**src/rtl/uart_tx_sched.sv**
```systemverilog
// uart_tx_sched: one 8N1 UART transmitter shared by two byte requesters.
// Round-robin arbitration at every frame boundary, LSB-first serialisation,
// baud counter phase-locked to the start of each frame. All outputs are
// registered so the txd pin never glitches.
module uart_tx_sched #(
  parameter int CLK_DIV = 5208,
  parameter int CNT_W   = 13
) (
  input  logic       clk,
  input  logic       rst,
  input  logic       en,
  input  logic       req0,
  input  logic [7:0] data0,
  output logic       ack0,
  input  logic       req1,
  input  logic [7:0] data1,
  output logic       ack1,
  output logic       txd,
  output logic       busy,
  output logic       src,
  output logic       frame_done
);

  localparam logic [CNT_W-1:0] CNT_LAST = CNT_W'(CLK_DIV - 1);

  typedef enum logic [1:0] {
    IDLE,
    START,
    DATA,
    STOP
  } state_t;

  state_t           state, state_n;
  logic [CNT_W-1:0] cnt, cnt_n;
  logic [2:0]       bit_idx, bit_idx_n;
  logic [7:0]       shreg, shreg_n;
  logic             last_grant, last_grant_n;
  logic             src_n;
  logic             ack0_n, ack1_n;
  logic             txd_n, busy_n, frame_done_n;

  logic             bit_end;
  logic             arb_point;
  logic             grant_valid;
  logic             grant_sel;

  // Arbitration decision: a frame boundary (idle or the final stop-bit
  // cycle) with the enable high and at least one requester waiting.
  // On a tie the requester that was not served last time wins.
  always_comb begin
    bit_end     = (cnt == CNT_LAST);
    arb_point   = (state == IDLE) || ((state == STOP) && bit_end);
    grant_valid = arb_point && en && (req0 || req1);
    grant_sel   = (req0 && req1) ? ~last_grant : req1;
  end

  // Next-state logic for the frame sequencer, the baud counter, the shift
  // register and the arbiter bookkeeping; a grant overrides the normal
  // end-of-frame return to IDLE so back-to-back frames have no gap.
  always_comb begin
    state_n      = state;
    cnt_n        = cnt;
    bit_idx_n    = bit_idx;
    shreg_n      = shreg;
    last_grant_n = last_grant;
    src_n        = src;
    ack0_n       = 1'b0;
    ack1_n       = 1'b0;

    case (state)
      IDLE: begin
        cnt_n = '0;
      end
      START: begin
        if (bit_end) begin
          state_n   = DATA;
          cnt_n     = '0;
          bit_idx_n = 3'd0;
        end else begin
          cnt_n = cnt + CNT_W'(1);
        end
      end
      DATA: begin
        if (bit_end) begin
          cnt_n     = '0;
          shreg_n   = {1'b0, shreg[7:1]};
          bit_idx_n = bit_idx + 3'd1;
          if (bit_idx == 3'd7) begin
            state_n = STOP;
          end
        end else begin
          cnt_n = cnt + CNT_W'(1);
        end
      end
      STOP: begin
        if (bit_end) begin
          state_n = IDLE;
          cnt_n   = '0;
        end else begin
          cnt_n = cnt + CNT_W'(1);
        end
      end
      default: begin
        state_n = IDLE;
        cnt_n   = '0;
      end
    endcase

    if (grant_valid) begin
      state_n      = START;
      cnt_n        = '0;
      last_grant_n = grant_sel;
      src_n        = grant_sel;
      shreg_n      = grant_sel ? data1 : data0;
      ack0_n       = ~grant_sel;
      ack1_n       = grant_sel;
    end
  end

  // Output values are derived from the next state so that, once registered,
  // they line up exactly with the state they describe.
  always_comb begin
    txd_n = 1'b1;
    case (state_n)
      IDLE:    txd_n = 1'b1;
      START:   txd_n = 1'b0;
      DATA:    txd_n = shreg_n[0];
      STOP:    txd_n = 1'b1;
      default: txd_n = 1'b1;
    endcase
    busy_n       = (state_n != IDLE);
    frame_done_n = (state_n == STOP) && (cnt_n == CNT_LAST);
  end

  // Sequencer, counter, shift register and arbiter state.
  always_ff @(posedge clk) begin
    if (rst) begin
      state      <= IDLE;
      cnt        <= '0;
      bit_idx    <= 3'd0;
      shreg      <= 8'd0;
      last_grant <= 1'b1;
    end else begin
      state      <= state_n;
      cnt        <= cnt_n;
      bit_idx    <= bit_idx_n;
      shreg      <= shreg_n;
      last_grant <= last_grant_n;
    end
  end

  // Registered outputs driving the pin and the requester handshakes.
  always_ff @(posedge clk) begin
    if (rst) begin
      txd        <= 1'b1;
      busy       <= 1'b0;
      src        <= 1'b0;
      ack0       <= 1'b0;
      ack1       <= 1'b0;
      frame_done <= 1'b0;
    end else begin
      txd        <= txd_n;
      busy       <= busy_n;
      src        <= src_n;
      ack0       <= ack0_n;
      ack1       <= ack1_n;
      frame_done <= frame_done_n;
    end
  end

endmodule

```
**config.mk**
```make
export PLATFORM = asap7
export DESIGN_NAME = uart_tx_sched
export DESIGN_NICKNAME = d
export VERILOG_FILES = /design/src/rtl/uart_tx_sched.sv
export SDC_FILE = /design/constraint.sdc
export NUM_CORES = 1
export LEC_CHECK = 0
export BUFFER_PORTS_ARGS = -buffer_cell BUFx2_ASAP7_75t_R
export CELL_PAD_IN_SITES_DETAIL_PLACEMENT = 1
export CELL_PAD_IN_SITES_GLOBAL_PLACEMENT = 2
export CORE_ASPECT_RATIO = 0.8
export CORE_MARGIN = 2
export CORE_UTILIZATION = 38
export CORNER = BC
export DETAILED_ROUTE_END_ITERATION = 16
export GPL_ROUTABILITY_DRIVEN = 0
export PLACE_DENSITY_LB_ADDON = 0.15
export RECOVER_POWER = 100
export SLEW_MARGIN = 20
export SYNTH_ARGS = -nofsm -noshare
export SYNTH_HDL_FRONTEND = slang
export SYNTH_SLANG_ARGS = --single-unit
```
**constraint.sdc**
```tcl
# times in ps, capacitances in fF
create_clock -name clk -period 310 [get_ports clk]
set_clock_uncertainty 15 [all_clocks]
set_input_delay 62 -clock clk [delete_from_list [all_inputs] [get_ports clk]]
set_output_delay 62 -clock clk [all_outputs]
set_load 0.5 [all_outputs]
```
==> results of run 1 <==
-- layer usage --
metal	wire [µm]	vias to the layer above	share of wire (%)
M5	16	0	2.9
M4	34	27	6.2
M3	249	70	45
M6	0	0	0
M2	251	1042	45
M7	0	-	0
M1	-	803	-
-- state kept, by name, summed over array words and instances (netlist names) --
| signal | cells |
|---|---|
| ack0 | 1 |
| ack1 | 1 |
| bit_idx | 3 |
| busy | 1 |
| cnt | 13 |
| frame_done | 1 |
| last_grant | 1 |
| shreg | 8 |
| src | 1 |
| state | 2 |
| txd | 1 |
-- logic make-up (layout without fill, tap and decap cells) --
family / count (synthesis) / count (layout) / synth area share [%]
AO/OA/AOI/OAI: 54 / 54 / 24.0
buffers and inverters: 32 / 63 / 6.48
XOR/XNOR: 5 / 5 / 2.95
AND/OR/NAND/NOR: 88 / 88 / 30.8
adder cells (fa/ha/maj): 1 / 1 / 0.482
flip-flops: 33 / 33 / 35.4
-- worst max path at each step --
stage / start / to / depth (start not counted)
floorplan: cnt[1] / frame_done / 8
global placement: cnt[0] / shreg[2] / 7
detailed placement: cnt[0] / shreg[1] / 7
CTS: cnt[0] / shreg[1] / 7
global route: cnt[0] / shreg[3] / 7
finish: cnt[0] / shreg[1] / 7
-- metrics by stage --
stage / area, µm² / hold slack (ps) / power, mW
final: 31.1 / 28.1 / 0.334
after global routing: 31.1 / 26.2 / 0.345
after floorplan: 27.2 / 30.5 / 0.215
after detailed placement: 30.4 / 33.1 / 0.226
after CTS: 31.2 / 27.1 / 0.336
after global placement: 30.4 / 32.2 / 0.226
-- power groups by stage --
stage	logic (mW)	registers (mW)	clock network, mW
2_1_floorplan	0.0392	0.175	0
3_3_place_gp	0.0495	0.177	0
3_5_place_dp	0.0494	0.177	0
4_1_cts	0.0496	0.170	0.117
5_1_grt	0.0515	0.170	0.123
6_report	0.0489	0.170	0.115
-- layout by cell type, fill, tap and decap left out, drive strengths merged --
cell     n
XOR2     1
OR5      3
DFFHQN  33
INV     25
OR3      8
AND3    13
AOI21    3
AND2    27
AO21    15
OA221    1
AOI22    1
OAI21    6
OA21    14
AND5     3
NOR2     5
OA31     1
NOR3     2
OA211    2
NAND2   10
OAI22    1
AO211    1
AND4     6
BUF     38
OR2      5
AOI211   7
MAJ      1
XNOR2    4
OR4      6
OA22     2
-- area by class of cell --
type	instances	area (µm²)	share of cell area, %
Sequential cell	33	9.62	30.9
Multi-Input combinational cell	148	15.8	50.8
Inverter	25	1.09	3.51
Timing Repair Buffer	30	2.20	7.07
Clock buffer	8	0.831	2.67
Tap cell	54	1.57	5.06
==> flow_summary.toml, run 1 <==
[clock_tree]
cts_made_buffers = 5
cts_setup_buffers = 0
root_buffer = "BUFx2"
cts_resized = 0
cts_hold_buf = 0
htree_levels = 2
cts_num_sinks = 33
clkLatencyLatePin_ps = 38
clock_path_buffers = 2
cts_tree = "done"
clk_pin_slew_worst_paths_ps = 23

[pwr]
p_sw_uw = 83.6
p_int_uw = 251
p_comb_share_pct = 14.6
p_sw_share_pct = 25.0
p_clk_share_pct = 34.5
p_leak_nw = 18.5
ir_worst_vdd_mv = 2.46
p_per_area_nw_per_um2 = 10700
seqPwrFrac_pct = 50.9

[final_layout]
num-fill-cells = 455
drive_above_1_share_pct = 40.2
antenna_cells = 0
areaGrowthSynthToFinish_pct = 14.5
fin_cells = 298
final_util_pct = 45.5
nets = 264

[sta]
rsz0062_at_grt = "no"
slew_headroom_pct = 79.5
drv_slew = 0
finalHoldViolCount = 0
period_share_pct = 87.3
tightest_slew_ps = 65.7
setup_viol = 0
tns_ps = 0
final.setup.worst_slack_ps = 39.4
fmax_mhz = 3700
min_period_ps = 271

[critical_path]
critical_path_class = "reg -> reg"
rrSetupSlack_ps = 39
critPathArrivalTime_ps = 286
critPathBufInv = 1
crit_path_end_kind = "register"
required_ps = 326
slowest_stage = "DFFHQNx1"
path_cells = "OR3x1, OR4x1, OA31x2, NOR2x1, BUFx2, AND2x2, OA21x2"
r2r-start = "cnt[0]"
critPathMaxFanout = 15
crit_path_max_incr_delay_ps = 58
rr_worst_depth = 7
crit_family = "simple AND/OR/NAND/NOR gates"
worstReg2RegEnd = "shreg[1]"
cp-start-kind = "register"

[routing]
vias = 1942
ant_nets = 0
route.detailed.drc = 0
wl_per_cell_um = 1.85
totalWireLength_um = 552
drt_iter0_drc = 23
dr.pass1.iters = 2
vias_per_cell = 6.52

[hold_path]
hp-start = "rst"
holdPathEnd = "state[0]"
worstHoldPathCells = 2
worstHoldPathType = "in -> reg"

[floorplanning]
core-area_um2 = 68.5
start_util_pct = 39.7
boundaryPins = 27
rows = 27
chipHeight_um = 11.6
die-width_um = 13.5
die-area_um2 = 156

[global_routing]
globalRoutem3Util_pct = 8.05
grt_use_total_pct = 4.42
use_m4_pct = 1.76
grt_pass1_vias = 1893
overflow = 0
grt_use_m2_pct = 10.5
grt_pass1_wl_um = 913
grt_max_degree = 16
top_usage_layer = "M2"

[synth]
synth_nets = 234
ys.flop_type = "DFFHQNx1"
post-synth-top-count-cell = "DFFHQNx1"
synth_seq_cells = 33
netlist.area_leader.share_pct = 35.4
synthTopCellsByArea = "DFFHQNx1 (35%), AND2x2 (8.7%), OA21x2 (5.3%)"
synthCells = 213
synth_seq_area_share_pct = 35.4
synth_cell_types = 32
yosysTopAreaCell = "DFFHQNx1"
synth_common_cells = "DFFHQNx1 (33), AND2x2 (27), INVx1 (25)"
synth_area_um2 = 27.2
avgSynthCellArea_um2 = 0.128
yosysWarningCount = 1
async_flop_share_pct = 0

[status]
outcome = "finished, final reports clean"

[placement]
dp_hpwl_um = 432
pre_cts_slack_ps = 47.7
portBuffers = 26
dp.cells = 290

[job]
cap_viol_max_count = 0
Power figures use the tool's default switching activity.
==> run 2, diff against run 1 <==
- ABC_AREA: not set -> 1
==> run 2 against run 1 <==
Net effect:
- clock power fell by 24%
- hold slack got worse by 5.4 ps
- highest routed layer unchanged
- non-clock buffer count fell by 3
- setup slack improved by 13 ps
- total power fell by 8.1%
- area after synthesis rose by 15%
- synthesized cell count rose by 19%
- count of clock-buffer cells in the layout fell by 1
- global-route usage fell by 0.19 points
- core utilization fell by 1.7 points
- first-iteration DRC count fell by 8.7%
- sequential share of layout area fell by 3.0 points
==> flow_summary.toml, run 2 <==
[final_layout]
layout_commonest_cell = "NOR2x1"
largest_register_ffs = 13
mostFrequentLayoutCells = "NOR2x1 (40), DFFHQNx1 (33), BUFx2 (32), INVx1 (30)"
nets = 305
antenna_cells = 0
areaGrowthSynthToFinish_pct = 10.3
reg.largest.list = "cnt (13), shreg (8), bit_idx (3)"
final_cell_area_um2 = 34.5
fin_cells = 342
top_register = "cnt"
drive_above_1_share_pct = 32.7

[sta]
finalHoldViolCount = 0
drv_slew = 0
fmax_mhz = 3890
tns_ps = 0
rsz0062_at_grt = "no"
period_share_pct = 83.0
min_period_ps = 257
slew_headroom_pct = 74.8
tightest_slew_ps = 80.7
setup_viol = 0

[routing]
wl_per_cell_um = 1.66
m2_length_um = 275
ant_nets = 0
totalWireLength_um = 567
drt_iter0_drc = 21
vias = 1909
wl_m4_um = 43
route.detailed.drc = 0
vias_per_cell = 5.58
dr.pass1.iters = 2
wl_m3_um = 220

[placement]
portBuffers = 26
dp_hpwl_um = 474
dpl-instance-area_um2 = 34.5
dp.cells = 335

[synth]
avgSynthCellArea_um2 = 0.123
netlist.area_leader.share_pct = 30.8
synth_nets = 275
synth_common_cells = "NOR2x1 (37), DFFHQNx1 (33), INVx1 (29)"
yosysTopAreaCell = "DFFHQNx1"
synthCells = 254
synthTopCellsByArea = "DFFHQNx1 (31%), NOR2x1 (10%), AND2x2 (7.8%)"
ys.flop_type = "DFFHQNx1"
synth_seq_area_share_pct = 30.8
synth_seq_cells = 33
async_flop_share_pct = 0
synth_area_um2 = 31.2
synth_cell_types = 29
post-synth-top-count-cell = "NOR2x1"
yosysWarningCount = 1

[critical_path]
critPathMaxFanout = 9
critical_path_class = "reg -> reg"
rrSetupSlack_ps = 53
rr_worst_depth = 8
crit_path_end_kind = "register"
critPathArrivalTime_ps = 272
cp-start-kind = "register"
required_ps = 325

[clock_tree]
htree_levels = 2
clkLatencyLatePin_ps = 37
cts_made_buffers = 5
cts_num_sinks = 33
clock_path_buffers = 2
clk_pin_slew_worst_paths_ps = 24
cts_setup_buffers = 0
cts_tree = "done"
cts_resized = 0
root_buffer = "BUFx2"
cts_hold_buf = 0

[hold_path]
worstHoldPathType = "in -> reg"
worstHoldPathCells = 3

[status]
outcome = "finished, final reports clean"

[pwr]
ir_worst_vdd_mv = 2.66
p_leak_nw = 20.4
p_per_area_nw_per_um2 = 8910
p_total_uw = 307

[floorplanning]
start_util_pct = 39.7
die-area_um2 = 171
die-width_um = 14.1
boundaryPins = 27
chipHeight_um = 12.1
rows = 29
core-area_um2 = 78.6

[global_routing]
overflow = 0
grt_use_total_pct = 4.23
grt_pass1_vias = 1925
grt_max_degree = 12
grt_pass1_wl_um = 933

[job]
cap_viol_max_count = 0
[run 2: cell types whose count changed after synthesis, sizes merged, moves of 7 or more]
cell / change
OAI21: +8
AOI211: -7
NAND2: +22
OA21: -10
NOR2: +43
AND3: -7
OR3: -7
AOI21: +16
INV: +10
[run 2: critical path, stage by stage, from the launching register on]
cell and delay [ps]:
DFFHQNx1 52, NAND2x1 34, NAND2x1 28, AND3x1 28
NAND2x1 18, NOR2x1 24, INVx1 25, NOR2x1 11
AO21x2 13
[run 2: cells by family (layout without fill, tap and decap cells)]
group	after synthesis	after routing	synth area share, %
xor+xnor	4	4	2.10
buf+inv	39	69	6.95
flops	33	33	30.8
compound gates	50	50	17.5
simple gates	128	128	42.7
[run 2: path summary, 6_finish.rpt]
kind / endpoint / start
worst max-delay path: shreg[6] / state[0]
worst min-delay path: shreg[4] / data1[4]
worst max register to register: shreg[6] / state[0]
worst min register to register: last_grant / last_grant
[run 2: through the flow]
stage	hold WS, ps	utilization (%)	setup WS (ps)
finish	22.7	43.8	52.8
global route	20.4	43.8	41.1
CTS	21.6	44.5	80.0
detailed placement	23.9	43.8	77.7
global placement	23.9	43.8	75.3
floorplan	22.5	-	91.8
[run 2: power breakdown]
group | total, mW | switching, mW | internal [mW]
combinational | 0.0490 | 0.0266 | 0.0224
clock | 0.0875 | 0.0539 | 0.0336
sequential | 0.171 | 0.00384 | 0.167
total | 0.307 | 0.0843 | 0.223
[run 2: cell type report]
cell class	count	area, µm²
well taps	58	1.69
clock buffers	7	0.554
fillers	534	44.2
repair buffers	27	1.98
multi-input cells	182	18.9
flip-flops and latches	33	9.62
inverters	35	1.71
[run 2: metal layers]
metal	track usage [%]	vias up	share of wire (%)
M2	10.6	992	49
M1	-	845	-
M6	0	0	0
M4	2.03	17	7.6
M5	1.36	0	4.8
M7	0	-	0
M3	6.86	55	39
==> run 3, diff against run 2 <==
- CORE_UTILIZATION: 38 -> 34
- clock period: 310 -> 220 ps (I/O delays scaled with it)
==> run 3 against run 2 <==
Net effect:
- first-iteration DRC count increased by 4.8%
- hold slack got worse by 21 ps
- critical path depth increased by 1
- sequential share of layout area decreased by 2.1 points
- routed wire length increased by 5.5%
- clock power increased by 130%
- cell count increased by 7.9%
- combinational power increased by 51%
- non-clock buffer count increased by 22
- die area increased by 8.1%
- total power increased by 69%
- setup slack got worse by 43 ps
==> flow_summary.toml, run 3 (synthesized netlist as in run 2, its figures left out) <==
[clock_tree]
cts_hold_buf = 0
cts_made_buffers = 5
cts_resized = 0
root_buffer = "BUFx4"
cts_setup_buffers = 0
cts_tree = "done"
htree_levels = 2
clock_path_buffers = 2
clkLatencyLatePin_ps = 41
clk_pin_slew_worst_paths_ps = 16
cts_num_sinks = 33

[critical_path]
cp-start-kind = "register"
worstReg2RegEnd = "txd"
rr_worst_depth = 9
crit_path_max_incr_delay_ps = 55
crit_top_cell = "NOR2x1"
crit_path_end_kind = "register"
path_cells = "NOR2x2, NAND2x1, NOR2x1, AOI21x1, NOR2x1, NAND2x1, NOR2x2, NOR2x1, NAND2x2"
critPathMaxFanout = 5
r2r-start = "cnt[0]"
required_ps = 245
rrSetupSlack_ps = 10
critPathBufInv = 0
critPathArrivalTime_ps = 236
slowest_stage = "DFFHQNx1"
crit_family = "simple AND/OR/NAND/NOR gates"
critical_path_class = "reg -> reg"

[global_routing]
overflow = 0
grt_use_total_pct = 4.26
grt_pass1_wl_um = 1020
grt_max_degree = 12
grt_use_m2_pct = 10.8
globalRoutem3Util_pct = 6.62
grt_pass1_vias = 2083
top_usage_layer = "M2"
use_m4_pct = 2.08

[hold_path]
holdPathEnd = "shreg[3]"
worstHoldPathType = "in -> reg"
hp-start = "data1[3]"
worstHoldPathCells = 3

[sta]
period_share_pct = 95.7
fmax_mhz = 4750
tightest_slew_ps = 62.4
rsz0062_at_grt = "no"
drv_slew = 0
finalHoldViolCount = 0
min_period_ps = 210
tns_ps = 0
slew_headroom_pct = 80.5
setup_viol = 0

[floorplanning]
chipHeight_um = 12.6
die-area_um2 = 185
rows = 31
boundaryPins = 27
core-area_um2 = 89.0
start_util_pct = 35.1
die-width_um = 14.7

[routing]
wl_m3_um = 235
drt_iter0_drc = 22
wl_m4_um = 39
dr.pass1.iters = 2
vias_per_cell = 5.47
wl_per_cell_um = 1.62
m2_length_um = 294
ant_nets = 0
totalWireLength_um = 598
vias = 2020
route.detailed.drc = 0

[pwr]
ir_worst_vdd_mv = 4.92
p_leak_nw = 23.6
p_per_area_nw_per_um2 = 13900

[final_layout]
antenna_cells = 0
num-fill-cells = 595
largest_register_ffs = 13
drive_above_1_share_pct = 40.1
nets = 327
reg.largest.list = "cnt (13), shreg (8), bit_idx (3)"
layout_commonest_cell = "NOR2x1"
top_register = "cnt"
areaGrowthSynthToFinish_pct = 19.1
fin_cells = 369
mostFrequentLayoutCells = "NOR2x1 (37), DFFHQNx1 (33), AND2x2 (31), BUFx2 (30), INVx1 (29)"

[placement]
dp.cells = 361
portBuffers = 26
dp_hpwl_um = 512

[status]
outcome = "finished, final reports clean"

[job]
cap_viol_max_count = 0
[run 3: worst max path at each step]
| stage | start | end | slack (ps) | cells past startpoint |
|---|---|---|---|---|
| final | cnt[0] | txd | 10 | 9 |
| after global routing | cnt[0] | txd | 3 | 9 |
| after detailed placement | cnt[0] | txd | 7 | 10 |
| after CTS | cnt[0] | txd | 12 | 10 |
| after floorplan | cnt[2] | txd | 2 | 8 |
| after global placement | cnt[0] | txd | 7 | 10 |
[run 3: stage by stage]
stage               instance area (µm²)  hold WS (ps)  util (%)  total power, mW  setup slack, ps
floorplan                          31.2          22.5         -            0.305             1.76
global placement                   36.5          23.4      41.0            0.327             7.40
detailed placement                 36.5          24.0      41.0            0.327             7.01
CTS                                37.6         0.762      42.2            0.526             11.8
global route                       37.2         0.661      41.8            0.534             2.94
finish                             37.2          1.74      41.8            0.519             9.56
[run 3: area by class of cell]
class / count / area [µm²] / share of cell area, %
sequential: 33 / 9.62 / 25.9
multi-input combinational: 182 / 19.1 / 51.4
inverter: 35 / 1.72 / 4.62
timing repair buffer: 49 / 3.86 / 10.4
tap: 62 / 1.81 / 4.86
clock buffer: 8 / 1.05 / 2.82
[run 3: power by group]
part | switching (mW) | total [mW] | internal [mW]
sequential | 0.00521 | 0.241 | 0.236
combinational | 0.0396 | 0.0742 | 0.0346
clock | 0.0823 | 0.203 | 0.121
[run 3: routing by layer]
layer | part of all wire, % | vias up
M1 | - | 890
M2 | 49 | 1055
M3 | 39 | 45
M4 | 6.5 | 28
M5 | 5.0 | 2
M6 | 0 | 0
M7 | 0 | -
[run 3: worst register-to-register path, stage delays in order, from the launching register on]
cell      delay, ps
DFFHQNx1         55
NOR2x2           21
NAND2x1          23
NOR2x1           17
AOI21x1          14
NOR2x1           10
NAND2x1          20
NOR2x2           14
NOR2x1           13
NAND2x2           7
